<file path="src/rtl/pulse_sync_gen.sv">
// PMT-synchronised multi-channel switch driver.
// A synchronised PMT rising edge starts a delay-compensated PRT countdown; on
// expiry the block fires, toggling or pulsing the NCH switch outputs. Every
// cpi_len normal fires a CPI boundary fire (with an extra gap) resets the CPI
// counter and the switch level. Configuration is double-buffered: a shadow copy
// is captured on cfg_load and promoted only at safe points.
module pulse_sync_gen #(
    parameter int               NCH         = 2,
    parameter int               CNT_W       = 16,
    parameter int               CPI_W       = 8,
    parameter int               DEF_PRT     = 2400,
    parameter int               DEF_DELAY   = 9,
    parameter int               DEF_GAP     = 0,
    parameter int               DEF_CPI_LEN = 99,
    parameter logic [NCH-1:0]   INV_MASK    = '0
) (
    input  logic                sysclk_i,
    input  logic                rst_i,
    input  logic                pmt_i,
    input  logic                clear_i,
    input  logic [NCH-1:0]      chan_en_i,
    input  logic                cfg_load_i,
    input  logic [CNT_W-1:0]    cfg_prt_i,
    input  logic [CNT_W-1:0]    cfg_delay_i,
    input  logic [CNT_W-1:0]    cfg_gap_i,
    input  logic [CPI_W-1:0]    cfg_cpi_len_i,
    input  logic                cfg_mode_i,
    input  logic [CNT_W-1:0]    cfg_pulse_w_i,
    output logic [NCH-1:0]      switch_o,
    output logic                cpi_start_o,
    output logic [CPI_W-1:0]    cpi_count_o,
    output logic                busy_o,
    output logic                cfg_err_o,
    output logic                pmt_overrun_o
);

    typedef enum logic {ST_IDLE, ST_WAIT} state_t;

    typedef struct packed {
        logic [CNT_W-1:0] prt;
        logic [CNT_W-1:0] delay;
        logic [CNT_W-1:0] gap;
        logic [CPI_W-1:0] cpi_len;
        logic             mode;
        logic [CNT_W-1:0] pulse_w;
    } cfg_t;

    localparam cfg_t CFG_DEF = '{
        prt:     CNT_W'(DEF_PRT),
        delay:   CNT_W'(DEF_DELAY),
        gap:     CNT_W'(DEF_GAP),
        cpi_len: CPI_W'(DEF_CPI_LEN),
        mode:    1'b0,
        pulse_w: CNT_W'(1)
    };

    logic             pmt_meta_q, pmt_sync_q, pmt_prev_q;
    state_t           state_q;
    logic [CNT_W-1:0] count_q;
    logic [CPI_W-1:0] cpi_q;
    logic             base_q, base_d;
    logic [CNT_W-1:0] pcnt_q, pcnt_d;
    logic [NCH-1:0]   switch_q, switch_d;
    logic             cpi_start_q;
    logic             cfg_err_q;
    logic             overrun_q;
    cfg_t             shd_q, shd_d;
    cfg_t             act_q, act_d;
    cfg_t             cfg_in;

    logic             rise;
    logic             cfg_bad;
    logic [CNT_W-1:0] t_norm;
    logic [CNT_W:0]   t_sum;
    logic [CNT_W-1:0] t_bnd;
    logic             at_boundary;
    logic [CNT_W-1:0] target;
    logic             fire;
    logic             xfer;

    assign cfg_in = '{
        prt:     cfg_prt_i,
        delay:   cfg_delay_i,
        gap:     cfg_gap_i,
        cpi_len: cfg_cpi_len_i,
        mode:    cfg_mode_i,
        pulse_w: cfg_pulse_w_i
    };

    assign rise        = pmt_sync_q & ~pmt_prev_q;
    assign cfg_bad     = (act_q.delay >= act_q.prt);
    // A delay that swallows the whole PRT degenerates to the shortest countdown.
    assign t_norm      = cfg_bad ? CNT_W'(1) : (act_q.prt - act_q.delay);
    assign t_sum       = {1'b0, t_norm} + {1'b0, act_q.gap};
    assign t_bnd       = t_sum[CNT_W] ? '1 : t_sum[CNT_W-1:0];
    assign at_boundary = (cpi_q == act_q.cpi_len);
    assign target      = at_boundary ? t_bnd : t_norm;
    assign fire        = (state_q == ST_WAIT) && (count_q == target);

    // Promote shadow config only between CPIs or on the boundary fire itself.
    assign xfer  = !clear_i && (((state_q == ST_IDLE) && (cpi_q == '0)) || (fire && at_boundary));
    assign shd_d = (!clear_i && cfg_load_i) ? cfg_in : shd_q;
    assign act_d = xfer ? (cfg_load_i ? cfg_in : shd_q) : act_q;

    // Next switch level: pulse timeout first, then fire action, clear overrides.
    always_comb begin
        base_d = base_q;
        pcnt_d = pcnt_q;
        if (pcnt_q != '0) begin
            pcnt_d = pcnt_q - CNT_W'(1);
            if (pcnt_q == CNT_W'(1)) begin
                base_d = 1'b0;
            end
        end
        if (fire) begin
            if (at_boundary) begin
                base_d = 1'b0;
                pcnt_d = '0;
            end else if (act_q.mode) begin
                base_d = 1'b1;
                pcnt_d = (act_q.pulse_w == '0) ? CNT_W'(1) : act_q.pulse_w;
            end else begin
                base_d = ~base_q;
            end
        end
        if (clear_i) begin
            base_d = 1'b0;
            pcnt_d = '0;
        end
    end

    for (genvar gi = 0; gi < NCH; gi++) begin : g_switch
        assign switch_d[gi] = chan_en_i[gi] ? (base_d ^ INV_MASK[gi]) : INV_MASK[gi];
    end

    // Two-flop PMT synchroniser plus edge-detect history.
    always_ff @(posedge sysclk_i or posedge rst_i) begin
        if (rst_i) begin
            pmt_meta_q <= 1'b0;
            pmt_sync_q <= 1'b0;
            pmt_prev_q <= 1'b0;
        end else begin
            pmt_meta_q <= pmt_i;
            pmt_sync_q <= pmt_meta_q;
            pmt_prev_q <= pmt_sync_q;
        end
    end

    // Output level, pulse counter and config registers.
    always_ff @(posedge sysclk_i or posedge rst_i) begin
        if (rst_i) begin
            base_q   <= 1'b0;
            pcnt_q   <= '0;
            switch_q <= INV_MASK;
            shd_q    <= CFG_DEF;
            act_q    <= CFG_DEF;
        end else begin
            base_q   <= base_d;
            pcnt_q   <= pcnt_d;
            switch_q <= switch_d;
            shd_q    <= shd_d;
            act_q    <= act_d;
        end
    end

    // Countdown FSM with CPI counter, boundary strobe and sticky flags.
    always_ff @(posedge sysclk_i or posedge rst_i) begin
        if (rst_i) begin
            state_q     <= ST_IDLE;
            count_q     <= '0;
            cpi_q       <= '0;
            cpi_start_q <= 1'b0;
            cfg_err_q   <= 1'b0;
            overrun_q   <= 1'b0;
        end else begin
            cpi_start_q <= 1'b0;
            if (clear_i) begin
                state_q   <= ST_IDLE;
                count_q   <= '0;
                cpi_q     <= '0;
                cfg_err_q <= 1'b0;
                overrun_q <= 1'b0;
            end else begin
                case (state_q)
                    ST_IDLE: begin
                        if (rise) begin
                            state_q <= ST_WAIT;
                            count_q <= '0;
                        end
                    end
                    ST_WAIT: begin
                        if (rise) begin
                            overrun_q <= 1'b1;
                        end
                        if (cfg_bad) begin
                            cfg_err_q <= 1'b1;
                        end
                        if (fire) begin
                            state_q <= ST_IDLE;
                            count_q <= '0;
                            if (at_boundary) begin
                                cpi_q       <= '0;
                                cpi_start_q <= 1'b1;
                            end else begin
                                cpi_q <= cpi_q + CPI_W'(1);
                            end
                        end else begin
                            count_q <= count_q + CNT_W'(1);
                        end
                    end
                    default: state_q <= ST_IDLE;
                endcase
            end
        end
    end

    assign switch_o      = switch_q;
    assign cpi_start_o   = cpi_start_q;
    assign cpi_count_o   = cpi_q;
    assign busy_o        = (state_q == ST_WAIT);
    assign cfg_err_o     = cfg_err_q;
    assign pmt_overrun_o = overrun_q;

endmodule

</file>
<file path="config.mk">
export PLATFORM = ihp-sg13g2
export DESIGN_NAME = pulse_sync_gen
export DESIGN_NICKNAME = d
export VERILOG_FILES = /design/src/rtl/pulse_sync_gen.sv
export SDC_FILE = /design/constraint.sdc
export NUM_CORES = 1
export LEC_CHECK = 0
export BUFFER_PORTS_ARGS = -buffer_cell sg13g2_buf_2
export CAP_MARGIN = 10
export CORE_ASPECT_RATIO = 1.4
export CORE_MARGIN = 17
export CORE_UTILIZATION = 30
export CTS_BUF_LIST = sg13g2_buf_16
export DETAILED_ROUTE_END_ITERATION = 8
export SYNTH_ARGS = -nofsm -noshare
export SYNTH_HDL_FRONTEND = slang
export SYNTH_SLANG_ARGS = --single-unit
</file>
<file path="constraint.sdc">
create_clock -name sysclk_i -period 7.31 [get_ports sysclk_i]
set_clock_uncertainty 0.2 [all_clocks]
set_input_delay 1.462 -clock sysclk_i [delete_from_list [all_inputs] [get_ports sysclk_i]]
set_output_delay 1.462 -clock sysclk_i [all_outputs]
set_load 0.005 [all_outputs]
</file>
==> results of run 1 <==
==> kinds of logic after synthesis <==
kind of cell              share of synthesized area [%]
xor gates and xnor gates                           4.78
muxes                                              15.7
AOI/OAI and AO/OA                                  12.0
DFF                                                38.5
and+or+nand+nor                                    19.7
buffers and inverters                              9.38
==> final timing paths <==
kind	from	endpoint	cells after the start	slack, ps
min	pmt_sync_q	pmt_prev_q	0	4
min in group asynchronous	rst_i	shd_q[60]	2	1340
max in group asynchronous	rst_i	cpi_start_o	8	4120
max reg2reg	act_q[46]	act_q[11]	21	1620
max	act_q[46]	act_q[11]	21	1620
min reg2reg	pmt_sync_q	pmt_prev_q	0	4
==> registers in the layout, indices dropped and copies added (netlist names) <==
register       count
act_q             73
shd_q             73
count_q           16
pcnt_q            16
cpi_count_o        8
switch_o           2
base_q             1
busy_o             1
cfg_err_o          1
cpi_start_o        1
pmt_meta_q         1
pmt_overrun_o      1
pmt_prev_q         1
pmt_sync_q         1
==> worst max-delay path: stages, from the launching register on <==
cell and delay (ps):
dfrbpq_1 280, xor2_1 290, nand4_1 360, nor2_2 120, a21oi_1 80, o21ai_1 300
buf_1 230, buf_1 160, nand3_1 100, a221oi_1 490, nand2_2 150, a221oi_1 240
a221oi_1 310, o21ai_1 270, nand4_1 170, nand3_1 80, nand4_1 200, or3_1 220
o21ai_1 550, buf_1 320, buf_1 250, mux2_1 210
==> metal layers <==
layer	vias up	global-route usage (%)	share of wire (%)
Metal1	5735	-	-
Metal2	5456	16.3	52
Metal3	436	9.81	42
Metal4	8	0.418	6.0
Metal5	-	0	0.050
==> report_power, final <==
group / total (mW) / internal (mW) / switching [mW]
Combinational: 1.80 / 0.719 / 1.08
Clock: 1.35 / 0.972 / 0.379
Sequential: 1.82 / 1.70 / 0.128
==> layout make-up <==
class                           instances  area share (%)
Clock buffer                           49            8.27
Clock inverter                          4          0.0810
Inverter                               58            1.17
Multi-Input combinational cell       1115            48.3
Sequential cell                       196            35.7
Timing Repair Buffer                  215            6.47
==> timing repair <==
| item | CTS | global route |
|---|---|---|
| hold buffers | 1 | 0 |
| hold endpoints to repair | 1 | 0 |
| setup buffers | 0 | 0 |
==> through the flow <==
stage,total power [mW],setup WS (ps),hold slack (ps),instance area (µm²)
6_report,4.98,1620,4.23,26900
3_3_place_gp,3.56,1830,-7.40,24600
4_1_cts,4.95,1610,4.22,26900
3_5_place_dp,3.59,1670,-7.96,24600
2_1_floorplan,3.32,2120,-16.4,24900
5_1_grt,5.21,1080,12.6,26900
==> placed cells by master, fill, tap and decap left out, types with 36 or more instances in the layout <==
cell type,count
buf_2,93
nor3_1,39
nand2_1,84
buf_16,49
and2_1,36
nand2b_1,37
inv_1,62
a21o_1,36
buf_1,121
mux2_1,215
nor2_1,110
nand3_1,54
o21ai_1,105
dfrbpq_1,196
xnor2_1,59
a21oi_1,93
==> impl_results.md, run 1 <==
* Largest net degree at the start of global routing at 17
* Crit path time final at 5690 ps
* Metal4 WL at ~3100 µm
* Vias per cell at between 7 and 8
* RD Place Congestion at roughly 0.51
* Failing checks: fanout limit
* Hold crit path type: register to register
* DR WL Metal3 at 21800 µm
* Maxcap violations at 0
* Sequential element share of the synthesized area at between 30% and 40%
* Clk root buf: buf_16
* Placeable Area at around 0.082 mm²
* Avg WL per Cell at 31.5 µm
* Die X at 278 µm
* DR vias at between 10000 and 15000
* Die area at 0.104 mm²
* Area grow syn2layout at 7.87%
* Top Ports at 94
* Critical Path Start Type: register
* Initial antenna violation count at 0
* Latest clock arrival within the worst-skew pair at about 300 ps
* Unrepaired setup endpoints after global routing: no
* Tap cells at 0
* F_max at ~0.18 GHz
* Final non-filler cell total at between 1500 and 2000
* HPWL Detailed at around 42000 µm
* Most numerous cell in the Yosys netlist: mux2_1
* Number of global-route vias before repair at roughly 12000
* Wl on Metal2 at 26600 µm
* Yosys top cell area share at 38.5%
* 1st-pass router iterations at 6
* Main synth FF type: dfrbpq_1
* Reg clk slew, reported paths at around 20 ps
* Die Span Y at approximately 380 µm
* Synthesized area at approximately 0.025 mm²
* Slew headroom at 72.3%
* Yosys warns at 1
* Htree depth at 5
* FF+latch area at approximately 0.0096 mm²
* Final Util at around 33%
* Post-Route WL at 51500 µm
* Cells after DPL at 1583
* CTS tree: built
* Post-synth cell types at 37
* Total GRT Usage at between 6 and 7%
* Top post-synthesis cells by count: mux2_1 (215), dfrbpq_1 (196), nor2_1 (110)
* Max-fanout violation count at 1
* Port Buf Inserts at just over 90
* Overflow after GRT at 0
* Pwr dens at approximately 190 mW/mm²
* Number of fill cells at about 5300
* Worst EP arrival at between 5000 and 6000 ps
* Synth Register Bits at ~200
* Worst Tran Pin Value at 694 ps
* Max Slew Vio Count at 0
* Post-route ant nets at 0
* Status: finished with violations
* DRC viols at 0
* Syn avg cell area at around 16 µm²
* Clock buffer count from CTS at just under 50
* Initial detailed-routing violation count at around 850
* Synth Net Count at ~1600
* Crit Path Max Fanout at 8
* Final Cycle Share at about 80%
* Ant. Diodes at 0
* Clock Tree Buf Depth at 3
* Area taken by multi-input logic gates at about 0.013 mm²
* Post-cts resize count at 0
* First-pass GRT wire length at about 80000 µm
* Setup crit end kind: register
* Starting Density at between 30% and 40%
* Rows at 89
* CP Class: register to register
* TritonCTS sink count at ~200
* Sum of negative setup slack at 0 ps
* Hold Vio Cnt, Final at 0
* VDD IR-drop max at roughly 8.4 mV
* Fraction of layout cells with a size suffix above 1 at roughly 10%
* Top cells by area, synth: dfrbpq_1 (39%), mux2_1 (16%), o21ai_1 (3.8%)
* Synth area leader: dfrbpq_1
* Leakage at between 3000 and 4000 nW
* Cells after Synth at about 1600
* Worst EP required at between 7000 and 8000 ps
* Final setup violation count at 0
* Fin nets at between 1500 and 2000
(Power assumes the default switching activity.)
==> run 2: changes to the inputs <==
Clock period 7.31 ns to 4.9 ns, I/O delays scaled along.
==> run 2 against run 1 <==
  * The run still ends with fanout limit unresolved
  * Register-to-register slack worse by 1300 ps
  * First-iteration DRC count is 7.0% lower
  * Critical path type unchanged
  * Critical path depth grew 2
  * Global-route usage barely moved
  * Flip-flop and latch count unchanged
==> impl_results.md, run 2 (synthesized netlist as in run 1, its figures left out) <==
* Largest net degree at the start of global routing at 17
* Total GRT Usage at under 10%
* Slew headroom at approximately three quarters
* TritonCTS sink count at just under 200
* Cells after DPL at approximately 1600
* Initial antenna violation count at 0
* Crit path time final at around 4600 ps
* Top Ports at 94
* Placeable Area at just over 0.08 mm²
* Hold Vio Cnt, Final at 0
* Clock buffer count from CTS at a little under 50
* Critical Path Start Type: register
* Crit Path Max Fanout at 8
* 1st-pass router iterations at 5
* Pwr Total at ~7.4 mW
* HPWL Detailed at just over 40000 µm
* DR vias at ~12000
* Status: finished with violations
* Internal at between 5 and 6 mW
* CTS tree: built
* Fin nets at ~1700
* Leakage at approximately 3600 nW
* Post-Route WL at around 51000 µm
* Maxcap violations at 0
* Clock share of power at 27.1%
* Final non-filler cell total at roughly 1700
* Sum of negative setup slack at 0 ps
* Pwr dens at ~270 mW/mm²
* F_max at around 0.22 GHz
* Worst Tran Pin Value at ~640 ps
* Largest regs: act_q x73, shd_q x73
* Avg WL per Cell at a little over 30 µm
* Unrepaired setup endpoints after global routing: no
* Ant. Diodes at 0
* Final Cycle Share at between 90% and 100%
* Psw at about 2.4 mW
* Clock Tree Buf Depth at 3
* Wl on Metal2 at about 26000 µm
* Final setup violation count at 0
* CP Class: register to register
* Port Buf Inserts at 93
* Worst EP required at between 4000 and 5000 ps
* Setup crit end kind: register
* Die X at around 280 µm
* Most frequent cells in the layout: mux2_1 (215), dfrbpq_1 (196), buf_1 (127)
* Sequential Power Share at 36.6%
* Clk root buf: buf_16
* Die Span Y at 375 µm
* Fraction of layout cells with a size suffix above 1 at between 10% and 20%
* Post-route ant nets at 0
* Initial detailed-routing violation count at between 700 and 800
* Tap cells at 0
* Vias per cell at between 7 and 8
* RD Place Congestion at between 0.4 and 0.5
* Max-fanout violation count at 1
* Latest clock arrival within the worst-skew pair at 300 ps
* Die area at approximately 0.10 mm²
* Max Slew Vio Count at 0
* VDD IR-drop max at about 6.5 mV
* Overflow after GRT at 0
* Comb pwr share at between 30% and 40%
* Post-cts resize count at 0
* Final Util at approximately 33%
* Setup WS post-layout at 340 ps
* Sw frac at 31.6%
* DRC viols at 0
* DP Worst Slack at 221 ps
* Commonest non-fill, non-tap cell in the layout: mux2_1
* Metal4 WL at 3340 µm
* Reg clk slew, reported paths at 20 ps
* Hold crit path type: register to register
* First-pass GRT wire length at 80000 µm
* DR WL Metal3 at 21800 µm
* Htree depth at 5
* Rows at between 80 and 90
* Failing checks: fanout limit
* Uppermost layer routed: Metal5
* Area grow syn2layout at 8.93%
* Worst EP arrival at roughly 4500 ps
* Number of global-route vias before repair at roughly 12000
* Starting Density at a little under a third
* Number of fill cells at 5265
run 2: changes by cell type in the layout (fill, tap and decap cells not counted):
cell / previous run / this run
buf_1: 121 / 127
buf_2: 93 / 99
buf_4: 0 / 5
buf_8: 0 / 4
run 2: power by group through the flow:
stage	sequential, mW	combinational (mW)	clock (mW)
after global placement	2.73	2.60	0
after CTS	2.73	2.65	2.04
after global routing	2.76	2.95	2.11
after detailed placement	2.74	2.63	0
after floorplan	2.63	2.32	0
final	2.73	2.70	2.02
run 2: final timing paths:
kind	slack, ps	start	depth (start not counted)	end
worst min-delay path	1	pmt_sync_q	0	pmt_prev_q
worst max-delay path	340	act_q[46]	23	act_q[51]
max in group asynchronous	2660	rst_i	6	shd_q[38]
worst max register to register	340	act_q[46]	23	act_q[51]
worst min register to register	1	pmt_sync_q	0	pmt_prev_q
min in group asynchronous	1090	rst_i	3	act_q[22]
run 2: cell type report:
type	instances	area (µm²)	share of cell area, %
clock buffers	49	2220	8.19
flip-flops and latches	196	9600	35.4
multi-input cells	1115	13000	47.8
clock inverters	4	21.8	0.0802
repair buffers	236	2000	7.38
inverters	58	316	1.16
run 2: routing by layer:
| metal | up-vias | global-route usage (%) |
|---|---|---|
| Metal1 | 5782 | - |
| Metal2 | 5377 | 16.2 |
| Metal3 | 462 | 9.85 |
| Metal4 | 6 | 0.345 |
| Metal5 | - | 0 |
run 2: repair_timing:
action / 4_1_cts / 5_1_grt
setup buffers: 0 / 6
hold buffers: 1 / 0
setup endpoints to repair: 0 / 104
hold endpoints to repair: 1 / 0
run 2: metrics by stage:
stage / cell area (µm²) / hold slack, ps
global route: 27200 / 3.47
detailed placement: 24800 / -12.9
floorplan: 24900 / -16.4
finish: 27200 / 1.40
CTS: 27100 / 2.84
global placement: 24800 / -12.3
run 2: critical path, cell delays in order, from the launching register on:
cell      delay (ps)
dfrbpq_1         290
xor2_1           290
nand4_1          170
buf_4            120
nor2_2            60
a21o_1           140
a221oi_1         110
buf_1            180
nor2_1           200
buf_1            210
buf_1            180
nand2_1          190
a22oi_1          150
a21oi_1          100
or4_1            220
nor4_1           210
nand4_1          180
nor3_1           150
nand4_1          180
or3_1            190
o21ai_1          150
buf_8            140
buf_1            210
mux2_1           210
==> run 3: changes to the inputs <==
Clock period 4.9 ns to 5.73 ns, I/O delays scaled along.
==> run 3 against run 2 <==
  * The flow still finishes with violations (fanout limit)
  * Wire length down 0.60%
  * Sequential share of layout area up 0.29 points
  * Clock power down 14%
  * Setup slack better by 28 ps
  * First-iteration DRC count up 19%
  * Die area unchanged
  * Register-to-register slack better by 30 ps
  * Core utilization down 0.27 points
  * Count of clock-buffer cells in the layout unchanged
==> impl_results.md, run 3 (synthesized netlist as in run 1, its figures left out) <==
* Initial detailed-routing violation count at approximately 940
* Maxcap violations at 0
* Worst EP required at approximately 5700 ps
* Fin nets at roughly 1700
* Initial antenna violation count at 0
* F_max at ~0.19 GHz
* DR vias at about 11000
* Total GRT Usage at between 6 and 7%
* Post-CTS Setup Bufs at 0
* Crit path time final at 5360 ps
* Metal4 WL at approximately 3000 µm
* Crit Path Max Fanout at 8
* Post-cts resize count at 0
* DR WL Metal3 at 21500 µm
* Rows at 89
* Avg WL per Cell at approximately 31 µm
* Top Ports at 94
* Hold Path Stages at 0
* HPWL Detailed at a little over 40000 µm
* Final Cycle Share at between 90% and 100%
* TritonCTS sink count at 196
* Clock buffer count from CTS at 49
* R2R setup slack at around 370 ps
* Post-route ant nets at 0
* Vias per cell at around 7
* CP Class: register to register
* Sum of negative setup slack at 0 ps
* RD Place Congestion at between 0.5 and 0.6
* Latest clock arrival within the worst-skew pair at about 300 ps
* CTS tree: built
* Die Span Y at 375 µm
* Die X at 278 µm
* Final setup violation count at 0
* Wl on Metal2 at roughly 26000 µm
* Critical R2R Launch: act_q[57]
* Pwr dens at around 230 mW/mm²
* Htree depth at 5
* Max Slew Vio Count at 0
* Largest net degree at the start of global routing at 17
* Hold Crit Start: pmt_sync_q
* FF+latch area at a little under 0.01 mm²
* Hold Vio Cnt, Final at 0
* 1st-pass router iterations at 5
* Unrepaired setup endpoints after global routing: no
* Placeable Area at roughly 0.08 mm²
* Number of fill cells at approximately 5300
* Hold crit path type: register to register
* VDD IR-drop max at between 7 and 8 mV
* Area taken by multi-input logic gates at 0.0130 mm²
* Ant. Diodes at 0
* Tap cells at 0
* Clk root buf: buf_16
* Clock Tree Buf Depth at 3
* Max-fanout violation count at 1
* Commonest non-fill, non-tap cell in the layout: mux2_1
* Setup crit end kind: register
* Largest regs: act_q x73, shd_q x73
* Final Util at 33.0%
* Fraction of layout cells with a size suffix above 1 at about a tenth
* Critical Path Start Type: register
* First-pass GRT wire length at about 79000 µm
* Area grow syn2layout at 8.05%
* Port Buf Inserts at slightly above 90
* Slew headroom at roughly three quarters
* Overflow after GRT at 0
* Worst EP arrival at approximately 5300 ps
* Failing checks: fanout limit
* Status: finished with violations
* Most frequent cells in the layout: mux2_1 (215), dfrbpq_1 (196), buf_1 (121)
* Hold path endpoint: pmt_prev_q
* Leakage at 3580 nW
* Worst Tran Pin Value at approximately 660 ps
* Starting Density at 30.5%
* DRC viols at 0
* Reg clk slew, reported paths at around 20 ps
* Post-Route WL at 51100 µm
* Reg-to-Reg End: act_q[50]
* Number of global-route vias before repair at approximately 11000
* Die area at about 0.10 mm²
* Register-to-Register Path Depth at 20
run 3: cell count changes in the layout (fill, tap and decap cells not counted):
cell   before  now
buf_4       5    0
buf_2      99   98
buf_1     127  121
buf_8       4    0
run 3: layout make-up:
type | instances | share of cell area [%]
Clock buffer | 49 | 8.25
Clock inverter | 4 | 0.0808
Inverter | 58 | 1.17
Multi-Input combinational cell | 1115 | 48.2
Sequential cell | 196 | 35.7
Timing Repair Buffer | 220 | 6.62
run 3: per-stage QoR:
step	power [mW]	hold slack (ps)	worst slack, ps	instance area, µm²	std cells
6_report	6.33	10.3	368	26900	1642
2_1_floorplan	4.24	-16.4	852	24900	1557
5_1_grt	6.64	18.0	22.9	26900	1642
4_1_cts	6.31	13.7	467	26900	1642
3_3_place_gp	4.53	-10.2	659	24700	1588
3_5_place_dp	4.56	-10.1	488	24700	1588
run 3: worst max path at each step:
stage,to,from,cells after the start,slack (ps)
after floorplan,act_q[0],rst_i,1,850
after global placement,act_q[46],act_q[57],22,660
after detailed placement,act_q[50],act_q[57],20,490
after CTS,act_q[48],act_q[57],20,470
after global routing,act_q[50],act_q[57],20,20
final,act_q[50],act_q[57],20,370
run 3: power breakdown:
part	internal [mW]	switching [mW]
Combinational	0.919	1.35
Clock	1.24	0.483
Sequential	2.16	0.164
run 3: critical path, stage by stage (launching register included):
cell and delay (ps):
dfrbpq_1 220, o21ai_1 210, nor2_1 110, or4_1 290
a21o_1 180, a221oi_1 550, o21ai_1 260, a221oi_1 550
nand2_2 140, a221oi_1 270, a221oi_1 340, o21ai_1 270
nand4_1 170, nand3_1 80, nand4_1 210, or3_1 210
o21ai_1 110, buf_2 180, buf_1 220, buf_1 250
mux2_1 220
run 3: what timing repair did:
| action | in CTS | in global routing |
|---|---|---|
| setup endpoints to repair | 0 | 0 |
| hold endpoints to repair | 1 | 0 |
| hold buffers | 1 | 0 |
run 3: per-layer routing:
layer | up-vias | part of all wire, % | global-route usage [%]
Metal5 | - | 0.23 | 0
Metal4 | 16 | 5.9 | 0.353
Metal3 | 428 | 42 | 9.62
Metal2 | 5264 | 52 | 16.3
Metal1 | 5743 | - | -
